$ cat src/rtl/spi_slave_rx_pkg.sv
// Purpose: shared definitions for the SPI mode-0 slave (frame width, underrun byte, FSM states).
// Latency: n/a (definitions only).
// Backpressure: n/a.
// Contents: SPI_DATA_W, SPI_DEFAULT_TX, spi_state_e (encodings shared with spi_master users).
package spi_slave_rx_pkg;

    localparam int SPI_DATA_W = 8;
    localparam logic [SPI_DATA_W-1:0] SPI_DEFAULT_TX = 8'hFF;

    typedef enum logic {
        SPI_S_IDLE   = 1'b0,
        SPI_S_ACTIVE = 1'b1
    } spi_state_e;

endpackage

$ cat src/rtl/spi_slave_rx_if.sv
// Purpose: local-core side of the SPI slave: reply bytes in, received bytes and status strobes out.
// Latency: n/a (wiring only).
// Backpressure: tx_* is valid/ready; rx_valid is a strobe with no back-pressure.
// Modports: slave = SPI block view, master = local core view.
interface spi_slave_rx_if
    import spi_slave_rx_pkg::*;
#(
    parameter int DATA_W = SPI_DATA_W
);
    logic [DATA_W-1:0] tx_data;
    logic              tx_valid;
    logic              tx_ready;
    logic [DATA_W-1:0] rx_data;
    logic              rx_valid;
    logic              tx_underrun;
    logic              frame_err;
    logic              busy;

    modport slave (
        input  tx_data, tx_valid,
        output tx_ready, rx_data, rx_valid, tx_underrun, frame_err, busy
    );

    modport master (
        output tx_data, tx_valid,
        input  tx_ready, rx_data, rx_valid, tx_underrun, frame_err, busy
    );
endinterface

$ cat src/rtl/spi_slave_rx_sync.sv
// Purpose: STAGES-flop synchroniser for one asynchronous input bit, with a chosen reset value.
// Latency: STAGES clk cycles.
// Backpressure: none.
// Ports: clk, reset (sync, active-high), d (async input), q (synchronised output).
module spi_slave_rx_sync #(
    parameter int   STAGES  = 2,
    parameter logic RST_VAL = 1'b0
) (
    input  logic clk,
    input  logic reset,
    input  logic d,
    output logic q
);
    logic [STAGES-1:0] ff;

    always_ff @(posedge clk) begin
        if (reset) begin
            ff <= {STAGES{RST_VAL}};
        end else begin
            ff <= {ff[STAGES-2:0], d};
        end
    end

    assign q = ff[STAGES-1];
endmodule

$ cat src/rtl/spi_slave_rx.sv
// Purpose: SPI mode-0 slave; receives MSB-first bytes on mosi, returns a reply byte per frame on miso.
// Latency: rx_valid SYNC_STAGES+1 clk after the clk edge that first captures the last sclk high.
// Backpressure: one-entry reply buffer (tx_ready = empty); rx_valid strobe cannot be stalled.
// Ports: clk, reset (sync, active-high); SPI pins sclk, cs_n, mosi, miso, miso_oe;
//        core (slave modport): tx_data/tx_valid/tx_ready, rx_data/rx_valid, tx_underrun, frame_err, busy.
module spi_slave_rx
    import spi_slave_rx_pkg::*;
#(
    parameter int                DATA_W      = SPI_DATA_W,
    parameter int                SYNC_STAGES = 2,
    parameter logic [DATA_W-1:0] DEFAULT_TX  = SPI_DEFAULT_TX
) (
    input  logic clk,
    input  logic reset,
    input  logic sclk,
    input  logic cs_n,
    input  logic mosi,
    output logic miso,
    output logic miso_oe,
    spi_slave_rx_if.slave core
);
    localparam int CNT_W = $clog2(DATA_W);
    localparam logic [CNT_W-1:0] LAST_BIT = CNT_W'(DATA_W - 1);

    // Synchronised pins
    logic sclk_s, cs_n_s, mosi_s;

    spi_slave_rx_sync #(.STAGES(SYNC_STAGES), .RST_VAL(1'b0)) u_sync_sclk (
        .clk(clk), .reset(reset), .d(sclk), .q(sclk_s)
    );
    spi_slave_rx_sync #(.STAGES(SYNC_STAGES), .RST_VAL(1'b1)) u_sync_cs_n (
        .clk(clk), .reset(reset), .d(cs_n), .q(cs_n_s)
    );
    spi_slave_rx_sync #(.STAGES(SYNC_STAGES), .RST_VAL(1'b0)) u_sync_mosi (
        .clk(clk), .reset(reset), .d(mosi), .q(mosi_s)
    );

    // Edge strobes are registered so the FSM sees clean one-cycle pulses;
    // mosi_d is delayed by the same cycle so it lines up with sclk_rise.
    logic sclk_d, cs_n_d, mosi_d;
    logic sclk_rise, sclk_fall, cs_rise, cs_fall;

    always_ff @(posedge clk) begin
        if (reset) begin
            sclk_d    <= 1'b0;
            cs_n_d    <= 1'b1;
            mosi_d    <= 1'b0;
            sclk_rise <= 1'b0;
            sclk_fall <= 1'b0;
            cs_rise   <= 1'b0;
            cs_fall   <= 1'b0;
        end else begin
            sclk_d    <= sclk_s;
            cs_n_d    <= cs_n_s;
            mosi_d    <= mosi_s;
            sclk_rise <= sclk_s & ~sclk_d;
            sclk_fall <= ~sclk_s & sclk_d;
            cs_rise   <= cs_n_s & ~cs_n_d;
            cs_fall   <= ~cs_n_s & cs_n_d;
        end
    end

    // FSM
    spi_state_e state_q, state_d;
    logic [CNT_W-1:0] bit_cnt;
    logic load, shift_rx, shift_tx, end_frame;

    always_ff @(posedge clk) begin
        if (reset) begin
            state_q <= SPI_S_IDLE;
        end else begin
            state_q <= state_d;
        end
    end

    // cs_n rise is checked first so a coincident sclk edge is dropped.
    always_comb begin
        state_d   = state_q;
        load      = 1'b0;
        shift_rx  = 1'b0;
        shift_tx  = 1'b0;
        end_frame = 1'b0;
        case (state_q)
            SPI_S_IDLE: begin
                if (cs_fall) begin
                    state_d = SPI_S_ACTIVE;
                    load    = 1'b1;
                end
            end
            SPI_S_ACTIVE: begin
                if (cs_rise) begin
                    state_d   = SPI_S_IDLE;
                    end_frame = 1'b1;
                end else if (sclk_rise) begin
                    shift_rx = 1'b1;
                end else if (sclk_fall) begin
                    // Falling edge on a byte boundary starts the next reply byte.
                    if (bit_cnt == '0) begin
                        load = 1'b1;
                    end else begin
                        shift_tx = 1'b1;
                    end
                end
            end
            default: state_d = SPI_S_IDLE;
        endcase
    end

    // Datapath
    logic [DATA_W-1:0] tx_shift;
    logic [DATA_W-2:0] rx_shift;   // bits received so far; the last bit completes the byte
    logic [DATA_W-1:0] buf_data;
    logic              buf_full;
    logic [DATA_W-1:0] rx_data_q;
    logic              rx_valid_q, tx_underrun_q, frame_err_q, miso_oe_q;
    logic              accept;

    assign accept = core.tx_valid & ~buf_full;

    always_ff @(posedge clk) begin
        if (reset) begin
            tx_shift      <= '0;
            rx_shift      <= '0;
            bit_cnt       <= '0;
            buf_data      <= '0;
            buf_full      <= 1'b0;
            rx_data_q     <= '0;
            rx_valid_q    <= 1'b0;
            tx_underrun_q <= 1'b0;
            frame_err_q   <= 1'b0;
            miso_oe_q     <= 1'b0;
        end else begin
            rx_valid_q    <= 1'b0;
            tx_underrun_q <= 1'b0;
            frame_err_q   <= 1'b0;

            if (accept) begin
                buf_data <= core.tx_data;
                buf_full <= 1'b1;
            end

            // Accept and load can coincide only with the buffer empty: the load
            // then underruns and the accepted byte waits for the next load.
            if (load) begin
                bit_cnt   <= '0;
                miso_oe_q <= 1'b1;
                if (buf_full) begin
                    tx_shift <= buf_data;
                    buf_full <= 1'b0;
                end else begin
                    tx_shift      <= DEFAULT_TX;
                    tx_underrun_q <= 1'b1;
                end
            end

            if (shift_tx) begin
                tx_shift <= {tx_shift[DATA_W-2:0], 1'b0};
            end

            if (shift_rx) begin
                if (bit_cnt == LAST_BIT) begin
                    bit_cnt    <= '0;
                    rx_data_q  <= {rx_shift, mosi_d};
                    rx_valid_q <= 1'b1;
                end else begin
                    bit_cnt <= bit_cnt + 1'b1;
                end
                rx_shift <= {rx_shift[DATA_W-3:0], mosi_d};
            end

            if (end_frame) begin
                miso_oe_q <= 1'b0;
                tx_shift  <= '0;
                rx_shift  <= '0;
                bit_cnt   <= '0;
                frame_err_q <= (bit_cnt != '0);
            end
        end
    end

    // tx_shift is cleared outside a frame, so miso idles low.
    assign miso             = tx_shift[DATA_W-1];
    assign miso_oe          = miso_oe_q;
    assign core.tx_ready    = ~buf_full;
    assign core.rx_data     = rx_data_q;
    assign core.rx_valid    = rx_valid_q;
    assign core.tx_underrun = tx_underrun_q;
    assign core.frame_err   = frame_err_q;
    assign core.busy        = (state_q == SPI_S_ACTIVE);
endmodule
$ cat src/flat_wrapper.sv
// flat-port wrapper written by rule: the top's interface ports become plain ports
module spi_slave_rx_flat import spi_slave_rx_pkg::*;
#(
    parameter int                DATA_W      = SPI_DATA_W,
    parameter int                SYNC_STAGES = 2,
    parameter logic [DATA_W-1:0] DEFAULT_TX  = SPI_DEFAULT_TX
)
  (clk, reset, sclk, cs_n, mosi, miso, miso_oe, core_tx_data, core_tx_valid, core_tx_ready, core_rx_data, core_rx_valid, core_tx_underrun, core_frame_err, core_busy);
  spi_slave_rx_if #(.DATA_W(DATA_W)) core_i ();
  input  logic clk;
  input  logic reset;
  input  logic sclk;
  input  logic cs_n;
  input  logic mosi;
  output logic miso;
  output logic miso_oe;
  input wire logic [$bits(core_i.tx_data)-1:0] core_tx_data;
  input wire logic [$bits(core_i.tx_valid)-1:0] core_tx_valid;
  output wire logic [$bits(core_i.tx_ready)-1:0] core_tx_ready;
  output wire logic [$bits(core_i.rx_data)-1:0] core_rx_data;
  output wire logic [$bits(core_i.rx_valid)-1:0] core_rx_valid;
  output wire logic [$bits(core_i.tx_underrun)-1:0] core_tx_underrun;
  output wire logic [$bits(core_i.frame_err)-1:0] core_frame_err;
  output wire logic [$bits(core_i.busy)-1:0] core_busy;
  assign core_i.tx_data = core_tx_data;
  assign core_i.tx_valid = core_tx_valid;
  assign core_tx_ready = core_i.tx_ready;
  assign core_rx_data = core_i.rx_data;
  assign core_rx_valid = core_i.rx_valid;
  assign core_tx_underrun = core_i.tx_underrun;
  assign core_frame_err = core_i.frame_err;
  assign core_busy = core_i.busy;
  spi_slave_rx #(.DATA_W(DATA_W), .SYNC_STAGES(SYNC_STAGES), .DEFAULT_TX(DEFAULT_TX)) u_core (.clk(clk), .reset(reset), .sclk(sclk), .cs_n(cs_n), .mosi(mosi), .miso(miso), .miso_oe(miso_oe), .core(core_i));
endmodule
$ cat config.mk
export PLATFORM = ihp-sg13g2
export DESIGN_NAME = spi_slave_rx_flat
export DESIGN_NICKNAME = d
export VERILOG_FILES = /design/src/rtl/spi_slave_rx_pkg.sv /design/src/rtl/spi_slave_rx_if.sv /design/src/rtl/spi_slave_rx_sync.sv /design/src/rtl/spi_slave_rx.sv /design/src/flat_wrapper.sv
export SDC_FILE = /design/constraint.sdc
export NUM_CORES = 1
export LEC_CHECK = 0
export ABC_AREA = 1
export BUFFER_PORTS_ARGS = -buffer_cell sg13g2_buf_4
export CORE_MARGIN = 20
export CORE_UTILIZATION = 44
export DETAILED_ROUTE_END_ITERATION = 12
export PLACE_DENSITY_LB_ADDON = 0.12
export RECOVER_POWER = 50
export REMOVE_ABC_BUFFERS = 1
export SETUP_SLACK_MARGIN = 0.15
export SYNTH_ARGS = -nofsm -noshare
export SYNTH_HDL_FRONTEND = slang
export SYNTH_SLANG_ARGS = --single-unit
$ cat constraint.sdc
create_clock -name clk -period 0.83 [get_ports clk]
set_input_delay 0 -clock clk [delete_from_list [all_inputs] [get_ports clk]]
set_output_delay 0 -clock clk [all_outputs]
set_load 0.005 [all_outputs]
==> impl_metrics.toml, run 1 <==
[run_status]
status = "finished, violations left"
violations = "negative setup slack"

[route]
ant_nets = 0
metal2_length_um = 3940
routedWlPerCell_um = 17.6
wl_metal3_um = 2640
wl_metal4_um = 59
num_vias = 1775
drt_wl_total_um = 6640
drt_iter0_markers = 66
viasPerCell = 4.70
drc = 0
drt_first_pass_iters = 5

[layout]
area_delta_synth_final_pct = 49.0
design_area_mm2 = 0.00600
final_nets = 391
fin_cells = 378
fin_util_pct = 69.5
nFillCells = 412
insertedDiodeCount = 0
final_common_cell = "tiehi"
drive_gt1_share_pct = 28.3
layout_common_cells = "53 x tiehi, 48 x dfrbpq_1, 32 x o21ai_1"

[sta]
fin_crit_sh_pct = 111
maxSlewViolCount = 0
layout_min_cycle_time_ns = 0.923
fmax_mhz = 1080
skew_ns = 0.00440
finalSetupViolations = 30
tightest_slew_ns = 0.201
final_hold_viol_count = 0
rsz0062_at_grt = "yes"
layout_setup_ws_ns = -0.0932
drv_fanout = 0
relSlewSlack_pct = 92.0

[logic_synthesis]
postSynthCellCount = 228
synth.top_cell.area_share_pct = 64.5
synth_seq_cells = 53
ys_seq_area_share_pct = 64.5
synth_top_area_cell = "dfrbpq_1"
ys_warn_count = 1
synthTopCellsByArea = "dfrbpq_1 65%, a21oi_1 8.1%, o21ai_1 7.2%"
syn-mean-instance-area_um2 = 17.7
syn_area_mm2 = 0.00402
ys_types = 22

[floorplan]
initial_core_util_pct = 46.7
chipHeight_um = 136
coreArea_mm2 = 0.00862
rows = 24
dieArea_mm2 = 0.0184
io_pins = 29
nWellTaps = 0
die_w_um = 136

[setup_path]
crit_path_max_fanout = 7
slowest_stage = "dfrbpq_2"
endpoint_kind = "flop"
crit_required_ns = 0.95
r2r_cells = 7
crit_top_cell = "nand3_1"
critPathTopFamily = "simple AND/OR/NAND/NOR gates"
cp_data_arrival_time_ns = 1.04
path_buf_inv = 2
worstPathCellList = "nand2_2 -> nor2_2 -> nand3_1 -> buf_4 -> buf_8 -> nand3_1 -> o21ai_1"
worst_r2r_endpoint = "u_core.core.rx_data[1]$_SDFFE_PP0P_"
critical_path.startpoint_type = "flop"
cp_slowest_stage_delay_ns = 0.22
crit_start = "u_core.core.busy$_SDFF_PP0_"
r2r_slack_ns = -0.09
crit_type = "reg2reg"
r2r-start = "u_core.core.busy$_SDFF_PP0_"
crit_cells = 7

[hold_path]
holdPathEnd = "u_core.buf_full$_SDFF_PP0_"
min_path_cells = 4
min-delay-start = "core_tx_valid"
hp-class = "in2reg"

[grt]
grtUsageTotal_pct = 5.11
grt-ovfl-total = 0
grt_pass1_wl_um = 10200
grt_max_degree = 9
grt_pass1_vias = 1790
antenna_found_initial = 0

[pwr]
power.density_mw_per_mm2 = 798
leakage_nw = 204
vdd_drop_max_v = 0.0118

[place]
dpl_cell_area_mm2 = 0.00509
dpl.cell_count = 341
port_buffers = 28
gp_congestion = 0.500
place_hpwl_um = 4620

[clock_network]
clk_pin_slew_ns = 0.05
clockBufferDepth = 2
numCtsBuffers = 9
cts_tree = "built"
clk_latency_ns = 0.24
cts.sinks = 53
ctsRootBufferMaster = "buf_4"
htreeDepth = 3

[flow_run]
cap_violations = 0
## synthesized netlist by cell type
cell	number
buf_2	1
a21oi_1	36
buf_1	6
nand4_1	1
nand3_1	6
tiehi	1
and3_1	1
nor2b_1	10
nor2_2	2
nand2_1	13
nor4_1	1
nand2b_2	1
nor3_1	9
nand2_2	1
nand2b_1	3
inv_2	1
dfrbpq_1	53
o21ai_1	32
buf_4	1
inv_1	34
nand3b_1	1
nor2_1	14
## per-layer routing
layer	part of all wire [%]	track usage, %	vias up
Metal5	0	0	-
Metal4	0.89	0	0
Metal3	40	7.45	20
Metal2	59	13.8	717
Metal1	-	-	1038
## per-stage QoR
step	setup TNS [ns]	setup WS, ns	power (mW)	hold slack, ns
CTS	-0.898	-0.0697	4.79	0.0332
finish	-1.94	-0.0932	4.78	0.0646
detailed placement	-2.06	-0.110	3.79	0.155
global placement	-1.08	-0.0884	3.79	0.153
global route	-3.56	-0.167	4.94	0.0435
floorplan	-5.55	-0.487	3.69	0.0527
## power breakdown
part / internal [mW] / switching (mW)
registers: 3.52 / 0.0178
logic: 0.160 / 0.152
clock network: 0.410 / 0.527
## sequential cells by signal, indices dropped and copies added (netlist names)
| signal | cells |
|---|---|
| u_core.buf_data | 8 |
| u_core.sclk_fall | 1 |
| u_core.core.frame_err | 1 |
| u_core.u_sync_sclk.ff | 2 |
| u_core.sclk_rise | 1 |
| u_core.bit_cnt | 3 |
| u_core.sclk_d | 1 |
| u_core.cs_rise | 1 |
| u_core.core.busy | 1 |
| u_core.tx_shift | 8 |
| u_core.mosi_d | 1 |
| u_core.buf_full | 1 |
| u_core.rx_shift | 7 |
| u_core.cs_n_d | 1 |
| u_core.u_sync_mosi.ff | 2 |
| u_core.core.tx_underrun | 1 |
| u_core.core.rx_data | 8 |
| u_core.u_sync_cs_n.ff | 2 |
| u_core.miso_oe | 1 |
| u_core.cs_fall | 1 |
| u_core.core.rx_valid | 1 |
## worst reg2reg max path, stage by stage, from the launching register on
cell	delay (ns)
dfrbpq_2	0.22
nand2_2	0.09
nor2_2	0.07
nand3_1	0.13
buf_4	0.13
buf_8	0.08
nand3_1	0.04
o21ai_1	0.05
## area by class of cell
cell class	instances	area, um^2	area share [%]
flip-flops and latches	53	2610	43.4
multi-input cells	131	1370	22.8
repair buffers	94	1260	21.1
tie cells	53	385	6.41
inverters	35	229	3.81
clock buffers	9	131	2.18
clock inverters	3	16.3	0.272
## worst max-delay path by stage
stage	to
finish	u_core.core.rx_data[1]$_SDFFE_PP0P_
global route	u_core.tx_shift[0]$_SDFFE_PP0P_
CTS	u_core.core.rx_data[0]$_SDFFE_PP0P_
detailed placement	u_core.core.tx_underrun$_SDFF_PP0_
global placement	u_core.core.tx_underrun$_SDFF_PP0_
floorplan	u_core.core.rx_data[0]$_SDFFE_PP0P_
## kinds of logic (layout without fill, tap and decap cells)
group           Yosys count  count (layout)  share of synthesized area (%)
compound gates           68              68                           15.3
simple gates             63              63                           13.5
flops                    53              53                           64.5
buf+inv                  43             141                           6.45
other cells               1              53                          0.180
## timing repair
item,in CTS,in global routing
setup buffers,6,7
pin swaps,5,13
hold buffers,12,0
gates resized for setup,46,41
hold endpoints to repair,16,0
setup endpoints to repair,37,41
gates cloned,0,0
Note: power is estimated with default switching activity, not from simulation.
==> run 2: changes to the inputs <==
- RECOVER_POWER: 50 -> 100
==> impl_metrics.toml, run 2 (synthesis results as in run 1) <==
[route]
num_vias = 1775
routedWlPerCell_um = 17.6
drt_first_pass_iters = 5
drt_iter0_markers = 65
viasPerCell = 4.70
drc = 0
drt_wl_total_um = 6650
ant_nets = 0

[floorplan]
dieArea_mm2 = 0.0184
coreArea_mm2 = 0.00862
io_pins = 29
initial_core_util_pct = 46.7
die_w_um = 136
nWellTaps = 0
rows = 24
chipHeight_um = 136

[layout]
final_common_cell = "tiehi"
layout_common_cells = "53 x tiehi, 48 x dfrbpq_1, 32 x o21ai_1, 32 x buf_1, 31 x inv_1"
final_nets = 391
drive_gt1_share_pct = 26.5
insertedDiodeCount = 0
area_delta_synth_final_pct = 48.8

[clock_network]
clk_pin_slew_ns = 0.05
htreeDepth = 3
clk_latency_ns = 0.24
cts_tree = "built"
numCtsBuffers = 9
ctsRootBufferMaster = "buf_4"
clockBufferDepth = 2
cts.sinks = 53

[sta]
drv_fanout = 0
fin_crit_sh_pct = 111
maxSlewViolCount = 0
tightest_slew_ns = 0.201
layout_setup_ws_ns = -0.0943
skew_ns = 0.00430
setup_tns_ns = -1.96
final_hold_viol_count = 0
layout_min_cycle_time_ns = 0.924
finalSetupViolations = 30
relSlewSlack_pct = 92.0
fmax_mhz = 1080
fin_hold_ws_ns = 0.0644
rsz0062_at_grt = "yes"

[grt]
grtUsagemetal2_pct = 13.8
grt-ovfl-total = 0
grt_pass1_vias = 1790
grt_max_degree = 9
grt_busiest_layer = "Metal2"
use_metal3_pct = 7.45
metal4_usage_pct = 0
antenna_found_initial = 0
grt_pass1_wl_um = 10200
grtUsageTotal_pct = 5.11

[setup_path]
worst_r2r_endpoint = "u_core.core.rx_data[1]$_SDFFE_PP0P_"
r2r-start = "u_core.core.busy$_SDFF_PP0_"
endpoint_kind = "flop"
r2r_slack_ns = -0.09
cp_slowest_stage_delay_ns = 0.22
crit_path_max_fanout = 7
worstPathCellList = "nand2_2 -> nor2_2 -> nand3_1 -> buf_4 -> buf_8 -> nand3_1 -> o21ai_1"
crit_top_cell = "nand3_1"
crit_type = "reg2reg"
path_buf_inv = 2
crit_start = "u_core.core.busy$_SDFF_PP0_"
r2r_cells = 7
slowest_stage = "dfrbpq_2"
critical_path.startpoint_type = "flop"
crit_required_ns = 0.95
critPathTopFamily = "simple AND/OR/NAND/NOR gates"
cp_data_arrival_time_ns = 1.05

[pwr]
vdd_drop_max_v = 0.0118
power.density_mw_per_mm2 = 798
leakage_nw = 203

[hold_path]
holdPathEnd = "u_core.buf_full$_SDFF_PP0_"
min-delay-start = "core_tx_valid"
hp-class = "in2reg"
min_path_cells = 4

[run_status]
status = "finished, violations left"
violations = "negative setup slack"

[place]
port_buffers = 28
place_hpwl_um = 4620
gp_congestion = 0.500

[flow_run]
cap_violations = 0
## run 2: worst reg2reg max path, delay by kind of cell (launching register included)
family / cells / stage delay, ns
and+or+nand+nor: 4 / 0.33
DFF: 1 / 0.22
buffers and inverters: 2 / 0.21
AOI/OAI and AO/OA: 1 / 0.05
## run 2: through the flow
step	instance area, um^2	utilization (%)	setup WS, ns	total power, mW	std cells
2_1_floorplan	4330	-	-0.487	3.69	272
4_1_cts	5700	66.2	-0.0697	4.79	371
3_3_place_gp	5090	59.0	-0.0884	3.79	341
3_5_place_dp	5090	59.0	-0.110	3.79	341
5_1_grt	5990	69.5	-0.167	4.94	378
6_report	5990	69.5	-0.0943	4.78	378
## run 2: metal layers
| metal | share of wire (%) | wire length (um) |
|---|---|---|
| Metal4 | 0.96 | 64 |
| Metal5 | 0 | 0 |
| Metal3 | 40 | 2630 |
| Metal2 | 59 | 3950 |
## run 2: area by class of cell
class	instances	area [um^2]
Fill cell	411	2630
Tie cell	53	385
Sequential cell	53	2610
Timing Repair Buffer	94	1260
Inverter	35	229
Clock inverter	3	16.3
Clock buffer	9	131
Multi-Input combinational cell	131	1370
## run 2: worst max-delay path by stage
stage,depth (start not counted),slack [ns],end
2_1_floorplan,5,-0.49,u_core.core.rx_data[0]$_SDFFE_PP0P_
3_3_place_gp,6,-0.09,u_core.core.tx_underrun$_SDFF_PP0_
3_5_place_dp,6,-0.11,u_core.core.tx_underrun$_SDFF_PP0_
4_1_cts,6,-0.07,u_core.core.rx_data[0]$_SDFFE_PP0P_
5_1_grt,9,-0.17,u_core.tx_shift[0]$_SDFFE_PP0P_
6_report,7,-0.09,u_core.core.rx_data[1]$_SDFFE_PP0P_
## run 2: repair_timing
item	in CTS	in global routing
hold endpoints to repair	16	0
hold buffers	12	0
endpoints found under the setup margin	37	41
setup buffers	6	7
pin swaps	5	13
gates resized for setup	46	41
## run 2: power by group
part           internal (mW)  switching [mW]
clock                  0.410           0.527
sequential              3.52          0.0174
combinational          0.158           0.152
